$ cat src/rtl/lc3b_types.sv
// Shared LC-3b datapath types, plus the condition-code type, its reset value
// and the NZP generator used by the register file.
package lc3b_types;

  typedef logic [15:0] lc3b_word;
  typedef logic [2:0]  lc3b_nzp;
  typedef logic [1:0]  lc3b_mem_wmask;
  typedef lc3b_nzp     lc3b_cc_t;

  localparam lc3b_cc_t CC_RESET = 3'b010;

  // Width-independent core: callers supply the sign bit and the zero flag.
  function automatic lc3b_cc_t gen_cc_flags(input logic sign, input logic zero);
    lc3b_cc_t cc;
    if (zero) begin
      cc = 3'b010;
    end else if (sign) begin
      cc = 3'b100;
    end else begin
      cc = 3'b001;
    end
    return cc;
  endfunction

  function automatic lc3b_cc_t gen_cc(input lc3b_word word);
    return gen_cc_flags(word[15], word == 16'h0000);
  endfunction

endpackage

$ cat src/rtl/lc3b_byte_merge.sv
// Combinational byte-lane merge: each lane takes the new data when its mask
// bit is set and keeps the old data otherwise.
module lc3b_byte_merge
  import lc3b_types::*;
#(
  parameter int NBYTES = 2
) (
  input  logic [NBYTES*8-1:0] i_old,
  input  logic [NBYTES*8-1:0] i_new,
  input  logic [NBYTES-1:0]   i_mask,
  output logic [NBYTES*8-1:0] o_merged
);

  for (genvar b = 0; b < NBYTES; b++) begin : g_lane
    assign o_merged[8*b +: 8] = i_mask[b] ? i_new[8*b +: 8] : i_old[8*b +: 8];
  end

endmodule

$ cat src/rtl/lc3b_regfile_cc.sv
// Parametrised register file with byte-masked writes, write-to-read bypass,
// an NZP condition-code register and branch-enable evaluation.
module lc3b_regfile_cc
  import lc3b_types::*;
#(
  parameter  int WIDTH  = 16,
  parameter  int NREGS  = 8,
  parameter  int NREAD  = 2,
  localparam int IDXW   = $clog2(NREGS),
  localparam int NBYTES = WIDTH / 8
) (
  input  logic                        clk,
  input  logic                        rst_n,
  input  logic                        we,
  input  logic [IDXW-1:0]             wr_idx,
  input  logic [WIDTH-1:0]            wr_data,
  input  logic [NBYTES-1:0]           wr_mask,
  input  logic                        cc_ld,
  input  logic [NREAD-1:0][IDXW-1:0]  rd_idx,
  output logic [NREAD-1:0][WIDTH-1:0] rd_data,
  input  logic [2:0]                  br_nzp,
  output logic [2:0]                  cc_out,
  output logic                        br_enable
);

  logic [WIDTH-1:0] r_regs [NREGS];
  lc3b_cc_t         r_cc;
  logic [WIDTH-1:0] w_merged;
  lc3b_cc_t         w_cc_next;

  // One merge serves the array write, the read bypass and the CC generator.
  lc3b_byte_merge #(
    .NBYTES (NBYTES)
  ) u_merge (
    .i_old    (r_regs[wr_idx]),
    .i_new    (wr_data),
    .i_mask   (wr_mask),
    .o_merged (w_merged)
  );

  assign w_cc_next = gen_cc_flags(w_merged[WIDTH-1], w_merged == {WIDTH{1'b0}});

  // Register array and CC update; reset overrides any write in the same cycle.
  always_ff @(posedge clk) begin
    if (!rst_n) begin
      for (int r = 0; r < NREGS; r++) begin
        r_regs[r] <= {WIDTH{1'b0}};
      end
      r_cc <= CC_RESET;
    end else begin
      if (we) begin
        r_regs[wr_idx] <= w_merged;
      end
      if (we && cc_ld) begin
        r_cc <= w_cc_next;
      end
    end
  end

  for (genvar i = 0; i < NREAD; i++) begin : g_rd
    assign rd_data[i] = (we && (rd_idx[i] == wr_idx)) ? w_merged : r_regs[rd_idx[i]];
  end

  // Branch sees only the registered CC; a pending cc_ld is not forwarded.
  assign cc_out    = r_cc;
  assign br_enable = |(br_nzp & r_cc);

endmodule

$ cat config.mk
export PLATFORM = ihp-sg13g2
export DESIGN_NAME = lc3b_regfile_cc
export DESIGN_NICKNAME = d
export VERILOG_FILES = /design/src/rtl/lc3b_types.sv /design/src/rtl/lc3b_byte_merge.sv /design/src/rtl/lc3b_regfile_cc.sv
export SDC_FILE = /design/constraint.sdc
export NUM_CORES = 1
export LEC_CHECK = 0
export ABC_CLOCK_PERIOD_IN_PS = 3300
export BUFFER_PORTS_ARGS = -buffer_cell sg13g2_buf_2
export CORE_ASPECT_RATIO = 0.7
export CORE_MARGIN = 20
export CORE_UTILIZATION = 30
export DETAILED_ROUTE_END_ITERATION = 7
export SLEW_MARGIN = 20
export SYNTH_ARGS = -nofsm -noshare
export SYNTH_HDL_FRONTEND = slang
export SYNTH_SLANG_ARGS = --single-unit
$ cat constraint.sdc
create_clock -name clk -period 3.3 [get_ports clk]
set_input_delay 0.495 -clock clk [delete_from_list [all_inputs] [get_ports clk]]
set_output_delay 0.495 -clock clk [all_outputs]
set_load 0.005 [all_outputs]
$ cat ihp-sg13g2_excerpts/config.mk
# Excerpt of ihp-sg13g2/config.mk
# The design's config.mk overrides what is set with ?=.
export DONT_USE_CELLS += \
sg13g2_lgcp_1 \
sg13g2_sighold \
sg13g2_slgcp_1 \
sg13g2_dfrbp_2
export IO_PLACER_V ?= Metal2
export IO_PLACER_H ?= Metal3
export CORE_MARGIN ?= 17.5
export PLACE_DENSITY ?= 0.65
export MIN_ROUTING_LAYER    ?= Metal2
export MAX_ROUTING_LAYER    ?= Metal5
$ cat ihp-sg13g2_excerpts/tech.lef
# Excerpt of ihp-sg13g2/lef/sg13g2_tech.lef
LAYER Metal2
  TYPE ROUTING ;
  DIRECTION VERTICAL ;
  PITCH 0.48 ;
  WIDTH 0.20 ;
END Metal2
LAYER Metal3
  TYPE ROUTING ;
  DIRECTION HORIZONTAL ;
  PITCH 0.42 ;
  WIDTH 0.20 ;
END Metal3
LAYER Metal4
  TYPE ROUTING ;
  DIRECTION VERTICAL ;
  PITCH 0.48 ;
  WIDTH 0.20 ;
END Metal4
LAYER Metal5
  TYPE ROUTING ;
  DIRECTION HORIZONTAL ;
  PITCH 0.42 ;
  WIDTH 0.20 ;
END Metal5
# Excerpt of ihp-sg13g2/lef/sg13g2_stdcell.lef
SITE CoreSite
  CLASS CORE ;
  SIZE 0.48 BY 3.78 ;
END CoreSite
$ cat ihp-sg13g2_excerpts/setRC.tcl
# Excerpt of ihp-sg13g2/setRC.tcl
# kohm/um and pF/um, for estimates until the routed wires are extracted.
set_layer_rc -layer Metal2 -resistance 2.53519E-03 -capacitance 1.69121E-04
set_layer_rc -layer Metal3 -resistance 1.54329E-03 -capacitance 1.82832E-04
set_layer_rc -layer Metal4 -resistance 6.31424E-04 -capacitance 1.66454E-04
set_layer_rc -layer Metal5 -resistance 6.84051E-04 -capacitance 8.57431E-05
set_wire_rc -signal -resistance 2.07259E-03 -capacitance 1.73072E-04
set_wire_rc -clock -resistance 2.48603E-03 -capacitance 1.44812E-04
$ cat ihp-sg13g2_excerpts/cells.lib
/* Excerpt of the cell library that the flow read, with its values unchanged. Cells: for some kinds
   of gate, the type with the most total area after synthesis (run 1). Some cells of the worst setup
   path after layout (run 1) are included. Some of that path's arcs have their delay table, in full.
   Everything else is left out. */
/* ihp-sg13g2/lib/sg13g2_stdcell_typ_1p20V_25C.lib */
library (sg13g2_stdcell_typ_1p20V_25C) {
  delay_model : table_lookup;
  capacitive_load_unit (1,pf);
  leakage_power_unit : "1pW";
  time_unit : "1ns";
  voltage_unit : "1V";
  input_threshold_pct_fall : 50;
  input_threshold_pct_rise : 50;
  nom_temperature : 25;
  nom_voltage : 1.2;
  output_threshold_pct_fall : 50;
  output_threshold_pct_rise : 50;
  slew_lower_threshold_pct_fall : 20;
  slew_lower_threshold_pct_rise : 20;
  slew_upper_threshold_pct_fall : 80;
  slew_upper_threshold_pct_rise : 80;
  operating_conditions (sg13g2_stdcell_typ_1p20V_25C) {
    process : 1;
    temperature : 25;
    voltage : 1.2;
  }
  lu_table_template (TIMING_DELAY_7x7ds1) {
    variable_1 : input_net_transition;
    variable_2 : total_output_net_capacitance;
  }
  cell (sg13g2_buf_1) {
    area : 7.2576;
    pin (X) {
      direction : "output";
      function : "A";
      max_capacitance : 0.3;
      timing () {
        related_pin : "A";
        timing_sense : positive_unate;
        timing_type : combinational;
        cell_fall (TIMING_DELAY_7x7ds1) {
          index_1 ("0.0186, 0.0966, 0.174, 0.3294, 0.6408, 1.263, 2.5074");
          index_2 ("0.001, 0.0234, 0.039, 0.0648, 0.108, 0.18, 0.3");
          values ( \
            "0.0526983, 0.107891, 0.142774, 0.200168, 0.296146, 0.455843, 0.722237", \
            "0.0854813, 0.142136, 0.177085, 0.234525, 0.330515, 0.491617, 0.756459", \
            "0.105421, 0.163464, 0.198522, 0.256115, 0.352066, 0.511884, 0.778005", \
            "0.132725, 0.194589, 0.229552, 0.287209, 0.383192, 0.54323, 0.809102", \
            "0.16867, 0.237272, 0.27227, 0.32979, 0.425438, 0.585066, 0.851331", \
            "0.212305, 0.292907, 0.329177, 0.387075, 0.482603, 0.641712, 0.908017", \
            "0.262584, 0.362418, 0.402889, 0.463657, 0.559591, 0.719389, 0.985341" \
          );
        }
      }
    }
    pin (A) {
      direction : "input";
      capacitance : 0.00226339;
    }
  }
  cell (sg13g2_dfrbpq_1) {
    area : 48.9888;
    cell_leakage_power : 510.516;
    pin (Q) {
      direction : "output";
      function : "IQ";
      max_capacitance : 0.3;
    }
    pin (CLK) {
      direction : "input";
      capacitance : 0.00276968;
    }
    pin (D) {
      direction : "input";
      capacitance : 0.00141962;
    }
    pin (RESET_B) {
      direction : "input";
      capacitance : 0.00508666;
    }
    ff (IQ,IQN) {
      clear : "RESET_B'";
      clocked_on : "CLK";
      next_state : "D";
    }
  }
  cell (sg13g2_mux4_1) {
    area : 38.1024;
    cell_leakage_power : 464.975;
    pin (X) {
      direction : "output";
      function : "(A0*(!S0*!S1))+(A1*(S0*!S1))+(A2*(!S0*S1))+(A3*(S0*S1))";
      max_capacitance : 0.3;
    }
    pin (A0) {
      direction : "input";
      capacitance : 0.0027824;
    }
    pin (A1) {
      direction : "input";
      capacitance : 0.00275974;
    }
    pin (A2) {
      direction : "input";
      capacitance : 0.00278105;
    }
    pin (A3) {
      direction : "input";
      capacitance : 0.00284281;
    }
    pin (S0) {
      direction : "input";
      capacitance : 0.00824878;
    }
    pin (S1) {
      direction : "input";
      capacitance : 0.00501805;
    }
  }
  cell (sg13g2_nand4_1) {
    area : 10.8864;
    pin (Y) {
      direction : "output";
      function : "!(A*B*C*D)";
      max_capacitance : 0.3;
      timing () {
        related_pin : "C";
        timing_sense : negative_unate;
        timing_type : combinational;
        cell_fall (TIMING_DELAY_7x7ds1) {
          index_1 ("0.0186, 0.0966, 0.174, 0.3294, 0.6408, 1.263, 2.5074");
          index_2 ("0.001, 0.0234, 0.039, 0.0648, 0.108, 0.18, 0.3");
          values ( \
            "0.0791897, 0.257114, 0.379621, 0.581898, 0.920276, 1.48483, 2.42468", \
            "0.10484, 0.287102, 0.410026, 0.612881, 0.951772, 1.51633, 2.45636", \
            "0.122763, 0.31317, 0.436788, 0.639716, 0.978718, 1.5433, 2.48382", \
            "0.149237, 0.359991, 0.487556, 0.692292, 1.03187, 1.59691, 2.53813", \
            "0.184844, 0.43981, 0.57861, 0.793643, 1.13878, 1.70466, 2.64554", \
            "0.231357, 0.56474, 0.728882, 0.968928, 1.3381, 1.91894, 2.86522", \
            "0.305536, 0.750595, 0.96008, 1.24848, 1.67121, 2.30329, 3.28792" \
          );
        }
      }
    }
    pin (A) {
      direction : "input";
      capacitance : 0.00287103;
    }
    pin (B) {
      direction : "input";
      capacitance : 0.00301034;
    }
    pin (C) {
      direction : "input";
      capacitance : 0.00302907;
    }
    pin (D) {
      direction : "input";
      capacitance : 0.00299934;
    }
  }
  cell (sg13g2_o21ai_1) {
    area : 9.072;
    cell_leakage_power : 126.64;
    pin (Y) {
      direction : "output";
      function : "!((A1+A2)*B1)";
      max_capacitance : 0.3;
    }
    pin (A1) {
      direction : "input";
      capacitance : 0.00337155;
    }
    pin (A2) {
      direction : "input";
      capacitance : 0.0033406;
    }
    pin (B1) {
      direction : "input";
      capacitance : 0.00320963;
    }
  }
}
Cells and area after synthesis (run 1), for the excerpt's cell types.
Cells by type: dfrbpq_1 (count 131, area 6417.5 um^2); mux4_1 (count 70, area 2667.2 um^2); o21ai_1 (count 175, area 1587.6 um^2); buf_1 (count 57, area 413.7 um^2); nand4_1 (count 5, area 54.4 um^2); other types (27) (count 434, area 4894.6 um^2); total (count 872, area 16035.0 um^2).

Cell delays on the worst setup path of the routed design (run 1). Extracted parasitics: loads include the wires, and delays are computed at the effective capacitance, not at the whole load.

Kind: input to output. Arrival at the input port: 0.4950 ns.

Arc by arc: buf_2 (timing arc A to X, edges rise to rise, input wire delay 0.0000 ns, input slew 0.0001 ns, fanout 8, output load 0.0435 pF, arc delay 0.1113 ns, arrival at the output 0.6063 ns); buf_2 (timing arc A to X, edges rise to rise, input wire delay 0.0013 ns, input slew 0.0970 ns, fanout 8, output load 0.0527 pF, arc delay 0.1724 ns, arrival at the output 0.7800 ns); xnor2_1 (timing arc A to Y, edges rise to rise, input wire delay 0.0006 ns, input slew 0.1142 ns, fanout 1, output load 0.0038 pF, arc delay 0.1173 ns, arrival at the output 0.8979 ns); nand4_1 (timing arc C to Y, edges rise to fall, input wire delay 0.0000 ns, input slew 0.0832 ns, fanout 5, output load 0.0423 pF, arc delay 0.4304 ns, arrival at the output 1.3283 ns); buf_1 (timing arc A to X, edges fall to fall, input wire delay 0.0005 ns, input slew 0.4787 ns, fanout 8, output load 0.0606 pF, arc delay 0.2961 ns, arrival at the output 1.6249 ns); buf_1 (timing arc A to X, edges fall to fall, input wire delay 0.0040 ns, input slew 0.1943 ns, fanout 8, output load 0.0311 pF, arc delay 0.1847 ns, arrival at the output 1.8136 ns); o21ai_1 (timing arc A2 to Y, edges fall to rise, input wire delay 0.0003 ns, input slew 0.1034 ns, fanout 1, output load 0.0052 pF, arc delay 0.1205 ns, arrival at the output 1.9344 ns); buf_2 (timing arc A to X, edges rise to rise, input wire delay 0.0000 ns, input slew 0.0958 ns, fanout 1, output load 0.0086 pF, arc delay 0.1049 ns, arrival at the output 2.0393 ns).

Arrival time: 2.0394 ns. Data required time: 2.8050 ns. Setup slack: 0.7656 ns.

==> results of run 1 <==
[registers in the layout, summed over array words and instances (netlist names)]
name and count:
cc_out 3, r_regs 128
[per-layer routing]
| layer | vias to the layer above | share of wire (%) | GRT usage, % |
|---|---|---|---|
| Metal5 | - | 0.34 | 0.01868 |
| Metal4 | 10 | 3.4 | 0.07473 |
| Metal3 | 262 | 48 | 13.03 |
| Metal2 | 3688 | 48 | 16.03 |
| Metal1 | 3857 | - | - |
[metrics by stage]
stage / std cells / power, µW / utilization (%)
3_5_place_dp: 1095 / 2635 / 33.53
2_1_floorplan: 1002 / 2527 / -
4_1_cts: 1147 / 4686 / 36.44
6_report: 1147 / 4681 / 36.44
3_3_place_gp: 1095 / 2630 / 33.53
5_1_grt: 1147 / 4801 / 36.44
[path summary, 6_finish.rpt]
check | to | slack (ns) | cells after the start
setup / recovery | rd_data[12] | 0.77 | 8
hold / removal | r_regs[0][1] | 0.31 | 2
setup reg to reg | cc_out[1] | 1.65 | 8
hold reg to reg | r_regs[0][1] | 0.31 | 2
[cells in the mapped netlist, types with 10 or more instances]
master / instances
sg13g2_nand2_1: 44
sg13g2_inv_1: 10
sg13g2_and2_1: 10
sg13g2_a21oi_1: 11
sg13g2_o21ai_1: 175
sg13g2_mux2_1: 75
sg13g2_dfrbpq_1: 131
sg13g2_a22oi_1: 18
sg13g2_buf_2: 38
sg13g2_a221oi_1: 11
sg13g2_mux4_1: 70
sg13g2_nand3_1: 134
sg13g2_nor2_1: 13
sg13g2_buf_1: 57
[logic make-up after synthesis]
family / synth area share, %
multiplexers: 25.12
XOR/XNOR: 0.5431
AND/OR/NAND/NOR: 13.79
buffers and inverters: 7.185
other: 0.04526
flip-flops: 40.02
AO/OA/AOI/OAI: 13.29
[worst register-to-register path, stage by stage (launching register included)]
cell,delay (ns)
sg13g2_dfrbpq_1,0.20
sg13g2_mux4_1,0.23
sg13g2_nand2_1,0.05
sg13g2_nand3_1,0.08
sg13g2_o21ai_1,0.18
sg13g2_buf_1,0.28
sg13g2_and3_1,0.18
sg13g2_and4_1,0.21
sg13g2_a21o_1,0.12
[layout make-up]
cell class / count / area [µm²] / share of cell area (%)
inverters: 11 / 61.69 / 0.3245
tie cells: 131 / 950.7 / 5.001
multi-input cells: 620 / 8459 / 44.50
clock buffers: 49 / 1504 / 7.913
flip-flops and latches: 131 / 6418 / 33.76
repair buffers: 202 / 1600 / 8.418
clock inverters: 3 / 16.33 / 0.08590
[where the power goes]
part / internal [µW] / switching, µW
sequential: 2190 / 21.2
clock: 1440 / 616
combinational: 191 / 221
total: 3820 / 859
==> summary by stage, run 1 <==
Run status
The flow ran to the end, but the final reports show violations. The final reports fail on max-fanout violations.

Place
Timing analysis after detailed placement gives a worst setup slack of 0.7709 ns. The number of buffer cells added on primary ports is 69. After legalization and detailed placement, the total HPWL measured 32330 µm. The placer's final routability congestion estimate is 0.4922. In this run the cell area measured after placement is 17490 µm².

Critical path
The family with the most delay on the worst path is buffers and inverters. For the worst setup path, the data arrival time is 2.04 ns. The worst register-to-register path begins at r_regs[7][3]. By startpoint and endpoint, the worst setup path is classified as in2out. The element type at the critical path start is an input pin.

Among all stages on the critical path, the largest delay is contributed by sg13g2_nand4_1. The worst setup path is captured at a primary output. The number of buffers and inverters on the critical path is 5. Traced cell by cell, the critical path runs through buf_2 > buf_2 > xnor2_1 > nand4_1 > buf_1 > buf_1 > o21ai_1 > buf_2.

The largest single stage delay on the critical path is approximately 0.43 ns. The cell repeated most along the worst path is sg13g2_buf_2. At the worst endpoint, the required time is 2.80 ns. The launch point of the critical path is wr_idx[2].

Of all nets on the critical path, the largest fanout is 8.

Global routing
The via count of the first global-routing pass is 7809. The global-route wire length before repair is between 60000 and 70000 µm. Global routing finished with a remaining overflow of 0. The initial antenna violation count is 0.

Entering global routing, the biggest net connects 17 pins. The overall routing resource usage is 7.230%.

STA
Setup violations remaining at the end of the flow were counted as 0. The max-fanout violation count is 1. The final max-slew violation count is 0. Setup repair after global routing left no endpoint under its margin.

Based on the critical path, the design can be clocked at up to 394.6 MHz. The final critical-path share of the clock period is roughly three quarters. The final hold violation count came to 0. The worst slew margin relative to its limit is 63.62%.

The clock skew after layout is 0.005485 ns. After layout, the minimum clock period comes to 2.534 ns. The worst path setup slack after routing is 0.7656 ns. The worst hold slack is 0.3142 ns.

The slew at the pin closest to its max-slew limit is around 0.91 ns. Setup total negative slack on the finished layout was measured at 0 ns.

Route
In the routed design, unresolved DRC markers number 0. The residual antenna-violating net count after detailed routing is 0. Dividing the detail-routed wire length by the instance count gives between 30 and 40 µm.

The post-detailed-routing wire length is 41610 µm. Using the TritonRoute via totals, the vias-per-cell ratio works out to 6.815. The routed length on Metal3 is 20100 µm. The routed design uses 1429 µm of Metal4 wire.

The first routing iteration left roughly 440 violations. The pre-antenna-repair detailed-routing pass consisted of 5 iterations. After detailed routing, the wire length on Metal2 is 19930 µm. The total via count after detailed routing is 7817.

Clock network
The post-cts repair resize count is 0. For the worst-skew pair, the clock arrives at the later sink with an insertion delay of 0.37 ns. The root buffer cell chosen for the clock tree is sg13g2_buf_8. TritonCTS created between 40 and 50 clock buffers. The buffer levels on the longest clock path is 3.

The TritonCTS sink count is 131. The number of levels the H-tree was split into is 5. TritonCTS built the clock tree. Clock-pin slew was measured on the worst setup and hold paths at 0.03 ns. In this run the post-CTS setup repair buffer count came out at 0. Hold repair after CTS inserted 0 buffers.

Logic synthesis
The unique cell type count in the Yosys netlist is 32. For this run, the number of Yosys warnings is 1. Summing the sequential cell areas from Yosys gives 40.02% of the chip area. The netlist area before placement is between 15000 and 20000 µm². Synthesis produced 872 cells. Each instance of the synthesized netlist takes up on average 18.39 µm². In this run, synthesis produced a sequential element count of 131.

The area share of the largest cell type after synthesis is 40.02%. The most used flip-flop cell after synthesis is sg13g2_dfrbpq_1. sg13g2_dfrbpq_1 takes more of the synthesized area than any other cell. By area the synthesized netlist is led by sg13g2_dfrbpq_1 40%, sg13g2_mux4_1 17%, sg13g2_o21ai_1 9.9%.

Layout
Relative to the synthesized area, the layout overhead comes to 18.55%. In the layout the commonest cells are 175 x sg13g2_o21ai_1, 134 x sg13g2_nand3_1, 131 x sg13g2_dfrbpq_1, 131 x sg13g2_tiehi, 128 x sg13g2_buf_1. The final layout net count is 1180.

The summed area of non-filler cells in the final layout is 19010 µm². The repair_antennas step left the layout with diodes totalling 0. The layout filler cell count is between 3000 and 4000. In the final layout, the share of cells above drive strength 1 is 11.33%. The commonest non-fill, non-tap cell in the layout is sg13g2_o21ai_1.

Power and ir drop
For this design the ratio of total power to cell area is 246.3 nW/µm². The worst vdd rail ir drop is 0.004386 V. Summed over all cells, the static leakage comes to 2.176 µW.

Die
The die covers 73840 µm². From bottom edge to top edge, the die measures 233.4 µm. The number of top-level design ports is 70. The floorplan row count is 50.

Once the floorplan was initialized, standard cells occupied 30.74% of the core. From left edge to right edge, the die measures 316.3 µm. The core region is between 50000 and 60000 µm². During tapcell insertion the tool placed 0 well taps.

Run
The max-cap violation count is 0.

Min path
The path category of the worst min-delay check is reg2reg. The startpoint identified for the worst hold timing path is r_regs[0][1].
Note: power is estimated with default switching activity, not from simulation.
==> run 2, diff against run 1 <==
--- a/config.mk
+++ b/config.mk
@@ -5,7 +5,8 @@
 export SDC_FILE = /design/constraint.sdc
 export NUM_CORES = 1
 export LEC_CHECK = 0
-export ABC_CLOCK_PERIOD_IN_PS = 3300
+export ABC_AREA = 1
+export ABC_CLOCK_PERIOD_IN_PS = 2500
 export BUFFER_PORTS_ARGS = -buffer_cell sg13g2_buf_2
 export CORE_ASPECT_RATIO = 0.7
 export CORE_MARGIN = 20
==> constraint.sdc (replaced) <==
create_clock -name clk -period 2.5 [get_ports clk]
set_input_delay 0.375 -clock clk [delete_from_list [all_inputs] [get_ports clk]]
set_output_delay 0.375 -clock clk [all_outputs]
set_load 0.005 [all_outputs]
==> run 2 against run 1 <==
Compared with the run above: the flow still finishes with violations (max-fanout violations); critical path type unchanged; largest power group is now the clock network; synthesized cell count increased by 48%; via count rose by 31%; first-iteration DRC count up 69%; final cell count up 39%.
==> summary by stage, run 2 <==
Place
In this run the cell area measured after placement is between 15000 and 20000 µm². In this run the tool buffered the top-level ports with 69 buffer cells. Routability-driven placement finished with a final weighted congestion of 0.5603. Detailed placement ended at an HPWL of between 40000 and 50000 µm.

Layout
The summed area of non-filler cells in the final layout is ~20000 µm². Of the cells placed in the final design, the portion with a size suffix greater than 1 is a little over a tenth. The final layout net count is about 1600. In the layout the commonest cells are 296 x sg13g2_o21ai_1, 249 x sg13g2_nand2_1, 151 x sg13g2_buf_1. The register with the most flip-flops in the final layout is r_regs. The register with the most flip-flops in the layout has 128 of them. The commonest non-fill, non-tap cell in the layout is sg13g2_o21ai_1. For this run, the share of the core covered by cells in the final layout is 37.58%.

The count of antenna diodes in the layout is 0. Compared with the post-synthesis result, the final layout area differs by 23.38%.

Critical path
The worst setup path is captured at a primary output. The worst register-to-register path ends at cc_out[0]. The minimum setup slack among reg-to-reg paths is roughly 1.2 ns.

The worst-path maximum fanout is 8. The launching point of the worst reg2reg path is r_regs[6][11]. The critical path required time is 2.12 ns. The number of cells on the worst reg-to-reg path is 9. STA puts the critical path data arrival time at 1.94 ns.

STA classifies the critical path startpoint as an input pin. The setup path with the least slack is of type in2out.

Logic synthesis
sg13g2_o21ai_1 is the most common cell in the netlist. Sequential cells were found to cover 39.20% of the synthesized design area. The count of mapped cells out of synthesis is about 1300. The commonest cells after synthesis are 296 x sg13g2_o21ai_1, 249 x sg13g2_nand2_1, 145 x sg13g2_a21oi_1, 141 x sg13g2_nand3_1, 131 x sg13g2_dfrbpq_1. The synthesized area per cell is 12.67 µm².

The unique cell type count in the Yosys netlist is 25. The warning count from the yosys run is 1. The most used flip-flop cell after synthesis is sg13g2_dfrbpq_1. The synthesized design spends more area on one cell type than any other, namely sg13g2_dfrbpq_1. The netlist area before placement is 16370 µm². Counting flops and latches in the post-synthesis netlist gives 131. Yosys attributes the largest share of cell area to sg13g2_dfrbpq_1 39%, sg13g2_o21ai_1 16%, sg13g2_nand2_1 11%. Summed over its instances, the top area cell type makes up about two fifths of the synthesized netlist area.

Route
The residual antenna-violating net count after detailed routing is 0. The post-detailed-routing wire length is about 53000 µm. The post-detailed-route DRC marker count is 0.

The total via count after detailed routing is 10220. The number of detailed-routing iterations run before antenna repair is 6. Dividing the detail-routed wire length by the instance count gives 33.35 µm. The detailed router finished its first iteration with 743 violations. The number of vias per cell is between 6 and 7.

Power and ir drop
In this run the power density over the cells is 361.4 nW/µm². IR analysis of the VDD net gives a maximum drop of 0.007114 V. The post-layout total power is 7300 µW. For this design the static power due to leakage is 2.203 µW.

STA
The final max-slew violation count is 0. The max-fanout violation count came to 1. Setup violations remaining at the end of the flow were counted as 0. The final critical-path share of the clock period is 92.46%.

Setup repair after global routing left no endpoint under its margin. The total negative slack for setup checks is 0 ns. The clock period minus final worst setup slack is roughly 2.3 ns. The worst slew margin relative to its limit is 84.85%.

For the final database, setup skew stands at just under 0.007 ns. The final hold violation count is 0. For the pin with the worst max-slew slack, the measured transition is 0.3799 ns. The highest achievable clock rate is 432.6 MHz.

Clock network
The number of hold buffers added after CTS was 0. At the later pin of the worst-skew pair, clock insertion delay measures 0.29 ns. The clock transition time at the flip-flop clock pins of the worst setup and hold paths is 0.02 ns. Buffers added to address setup during post-CTS repair amount to 0. TritonCTS created 49 clock buffers. The post-cts repair resize count is 0. The tree built by TritonCTS fans out to 131 sinks. The tree is rooted in a sg13g2_buf_16. The longest clock path from root to sink contains 3 buffers. The number of levels the H-tree was split into is 5. The clock tree from TritonCTS is built.

Run status
The final reports fail on max-fanout violations. The run finished, with violations left.

Die
During I/O placement, the number of pins put on the boundary was 70. The floorplan has 51 rows. The width of the chip is 319.2 µm. During tapcell insertion the tool placed 0 well taps. The standard cell core area is 53760 µm². In this run the vertical extent of the chip is 235.5 µm. The overall die area is 75160 µm².

The initial standard-cell utilization of the core is ~30%.

Min path
The worst hold path startpoint is rst_n. The path category of the worst min-delay check is in2reg. The worst hold path terminates at cc_out[1]. Counting instances, the worst hold path has a depth of 2.

Global routing
The via count of the first global-routing pass is approximately 10000. The overall routing resource usage is 9.225%. The global-route wire length before repair is roughly 77000 µm. The pin count of the biggest net entering global routing is 17. The initial antenna violation count is 0. Summed over all layers, the global routing overflow is 0.

Run
The tool flagged a number of max-cap violations equal to 0.
==> run 2: critical path, stage by stage <==
cell	delay, ns
sg13g2_buf_2	0.10
sg13g2_buf_1	0.18
sg13g2_nor3_2	0.28
sg13g2_buf_1	0.26
sg13g2_nand2_1	0.08
sg13g2_nand2_1	0.04
sg13g2_nor2_1	0.05
sg13g2_nand3_1	0.04
sg13g2_nand2_1	0.26
sg13g2_o21ai_1	0.16
sg13g2_buf_2	0.11
==> run 2: kinds of logic (layout without fill, tap and decap cells) <==
kind of cell	count (synthesis)	after routing	synth area share [%]
AO/OA/AOI/OAI	444	444	24.63
XOR/XNOR	1	1	0.08865
buffers and inverters	197	365	9.807
flip-flops	131	131	39.20
other	1	131	0.04433
AND/OR/NAND/NOR	518	518	26.23
==> run 2: where the power goes <==
part	internal, µW	switching (µW)
Combinational	172	418
Sequential	2890	31.1
Clock	2840	946
Total	5900	1400
==> run 2: through the flow <==
stage / cells / hold WS, ns / worst slack, ns
floorplan: 1422 / 0.2675 / 0.8895
global placement: 1538 / 0.2792 / 0.2454
detailed placement: 1538 / 0.2826 / 0.2553
CTS: 1590 / 0.2338 / 0.2491
global route: 1590 / 0.2420 / 0.1101
finish: 1590 / 0.2618 / 0.1885
==> run 2: how the worst max path moves through the flow <==
| stage | from | to | slack, ns | cells after the start |
|---|---|---|---|---|
| finish | wr_idx[0] | rd_data[23] | 0.19 | 11 |
| floorplan | wr_idx[0] | rd_data[14] | 0.89 | 12 |
| CTS | wr_idx[0] | rd_data[23] | 0.25 | 11 |
| detailed placement | wr_idx[0] | rd_data[23] | 0.26 | 11 |
| global placement | wr_idx[0] | rd_data[23] | 0.25 | 11 |
| global route | wr_idx[0] | rd_data[23] | 0.11 | 11 |
==> run 2: metal layers <==
| metal | routed length [µm] | track usage, % | share of wire (%) |
|---|---|---|---|
| Metal2 | 22210 | 19.14 | 42 |
| Metal3 | 27910 | 17.65 | 53 |
| Metal4 | 2553 | 0.05782 | 4.8 |
| Metal5 | 357 | 0.1041 | 0.67 |
==> run 2: area by class of cell <==
class / count / area (µm²)
clock buffers: 49 / 2223
clock inverters: 3 / 16.33
fillers: 3487 / 33560
inverters: 90 / 502.6
multi-input cells: 963 / 8343
flip-flops and latches: 131 / 6418
tie cells: 131 / 950.7
repair buffers: 223 / 1749
==> run 3, diff against run 2 <==
--- a/config.mk
+++ b/config.mk
@@ -12,6 +12,7 @@
 export CORE_MARGIN = 20
 export CORE_UTILIZATION = 30
 export DETAILED_ROUTE_END_ITERATION = 7
+export REMOVE_ABC_BUFFERS = 1
 export SLEW_MARGIN = 20
 export SYNTH_ARGS = -nofsm -noshare
 export SYNTH_HDL_FRONTEND = slang
==> run 3 against run 2 <==
Compared with the run above: the run still ends with max-fanout violations unresolved; flip-flop and latch count did not move; total power increased by 0.84%; clock power up 2%; sequential share of layout area decreased by 0.083 points; global-route usage fell by 0.12 points; wire length down 0.22%; clock skew about the same; critical path depth is 1 higher; non-clock buffer count grew 5; hold slack improved by 0.0040 ns; clock-buffer cell count stayed put; maximum frequency rose by 0.60%.
==> summary by stage, run 3 (synthesized netlist as in run 2, its figures left out) <==
Route
The total via count after detailed routing is 10110. The routed design has 52910 µm of wire. The post-detailed-route DRC marker count is 0. After detailed routing, the average wire length per cell comes to 33.17 µm. The residual antenna-violating net count after detailed routing is 0.

The number of detailed-routing iterations run before antenna repair is 5. The number of DRC markers in iteration 0 is 806. Using the TritonRoute via totals, the vias-per-cell ratio works out to between 6 and 7.

Global routing
Entering global routing, the biggest net connects 17 pins. The initial antenna violation count is 0. The global-route wire length before repair is 75960 µm. Global routing used 9.104% of the available tracks across all layers. The via count of the first global-routing pass is about 9800. The aggregate global routing overflow is 0.

Die
The standard cell core area is 53760 µm². The overall die area is between 70000 and 80000 µm². The die height is approximately 240 µm. The floorplan row count is 51. The width of the chip is 319.2 µm.

Across the placement rows, the number of tap cells is 0. The number of top-level design ports is 70. For this configuration, the core starts out at a cell density of 30.45%.

Power and ir drop
The analysis attributes to cell leakage a power of between 2 and 2.5 µW. IR analysis of the VDD net gives a maximum drop of slightly above 0.007 V. For this design the ratio of total power to cell area is approximately 360 nW/µm².

Run
The max-cap violation count is 0.

Layout
The number of antenna diodes in the final layout is 0. In the final design database the tool counted 1628 nets. The register bank with the most flops is r_regs. The growth of design area from synthesis to finish is 23.70%. The library cells used most frequently in the layout, excluding fill and tap cells, are 296 x sg13g2_o21ai_1, 249 x sg13g2_nand2_1, 147 x sg13g2_buf_1.

The commonest non-fill, non-tap cell in the layout is sg13g2_o21ai_1. The number of flip-flops in the largest register is between 100 and 150. Of the cells placed in the final design, the portion with a size suffix greater than 1 is 11.35%.

Critical path
At the worst endpoint, the arrival time is 1.92 ns. The critical path in this run is classified as in2out. The critical path required time is around 2.1 ns.

The endpoint type of the worst setup path is a primary output. The worst setup path is launched from an input pin. The worst-path maximum fanout is 8.

Clock network
TritonCTS built the clock tree. After clock tree synthesis, the clock-pin slew on the worst setup and hold paths is around 0.020 ns. CTS placed an instance of sg13g2_buf_16 at the clock tree root. Post-CTS timing repair inserted 0 buffers for setup. For the worst-skew pair, the clock arrives at the later sink with an insertion delay of between 0.2 and 0.3 ns. The number of levels the H-tree was split into is 5. The post-cts repair resize count is 0. The TritonCTS sink count is 131.

TritonCTS created 49 clock buffers. The buffer levels on the longest clock path is 3. After clock tree synthesis, the flow added hold-fix buffers numbering 0.

STA
The final max-slew violation count was 0. Setup repair after global routing left no endpoint under its margin. Across the routed clock network, the largest skew measured is 0.006529 ns. The max-fanout violation count is 1. The slew at the pin closest to its max-slew limit is 0.3637 ns. The highest achievable clock rate is 435.2 MHz.

The count of endpoints failing setup in the final report is 0. Headroom to the max-slew limit came out at between 80% and 90%. The final hold violation count came to 0.

The worst path setup slack after routing is 0.2024 ns. In the finished design, the share of the clock period the worst path needs comes to 91.90%. The clock period minus final worst setup slack is 2.298 ns. Summed over all failing endpoints, the final setup total negative slack is 0 ns.

Place
The placer's final routability congestion estimate is ~0.55. Detailed placement finished with a half-perimeter wire length of a little over 40000 µm. In this run the tool buffered the top-level ports with 69 buffer cells. Prior to clock tree synthesis, the placed netlist has a worst setup slack of ~0.25 ns.

Run status
The checks that failed: max-fanout violations. The run finished, with violations left.

Min path
The path category of the worst min-delay check is in2reg.
-- run 3: changes by cell type in the layout (fill, tap and decap cells not counted) --
| cell | delta |
|---|---|
| sg13g2_buf_2 | +9 |
| sg13g2_buf_1 | -4 |
-- run 3: worst max-delay path: stages --
cell	delay, ns
sg13g2_buf_2	0.09
sg13g2_buf_2	0.14
sg13g2_nor3_2	0.13
sg13g2_buf_1	0.26
sg13g2_buf_1	0.21
sg13g2_nand2_1	0.08
sg13g2_nand2_1	0.04
sg13g2_nor2_1	0.04
sg13g2_nand3_1	0.06
sg13g2_nand2_1	0.23
sg13g2_o21ai_1	0.16
sg13g2_buf_2	0.11
-- run 3: final timing paths --
path	startpoint	to	slack, ns	cells after the start
max	wr_idx[1]	rd_data[21]	0.20	12
min reg2reg	r_regs[1][12]	r_regs[1][12]	0.29	2
max reg2reg	r_regs[0][2]	cc_out[1]	1.08	12
min	rst_n	cc_out[1]	0.27	2
-- run 3: where the power goes --
part / switching [µW] / internal, µW
combinational: 423 / 175
sequential: 27.1 / 2890
clock: 1000 / 2840
-- run 3: per-stage QoR --
stage | util (%) | area, µm² | std cells | total power, µW | hold slack (ns)
after global routing | 37.67 | 20250 | 1595 | 7516 | 0.2395
after detailed placement | 33.51 | 18020 | 1543 | 3517 | 0.2830
after global placement | 33.51 | 18020 | 1543 | 3512 | 0.2778
after CTS | 37.67 | 20250 | 1595 | 7338 | 0.2318
final | 37.67 | 20250 | 1595 | 7362 | 0.2658
after floorplan | - | 16210 | 1315 | 3200 | 0.2679
-- run 3: area by class of cell --
cell class                      instances  area, µm²
Inverter                               90      502.6
Fill cell                            3546      33510
Tie cell                              131      950.7
Clock buffer                           49       2223
Timing Repair Buffer                  228       1802
Multi-Input combinational cell        963       8343
Clock inverter                          3      16.33
Sequential cell                       131       6418
-- run 3: per-layer routing --
layer   global-route usage, %  vias up  share of wire, %  routed length (µm)
Metal5                 0.1494        -              0.52                 274
Metal4                 0.2370       17               4.5                2360
Metal3                  17.60      428                53               28160
Metal2                  18.41     4739                42               22110
Metal1                      -     4921                 -                   -
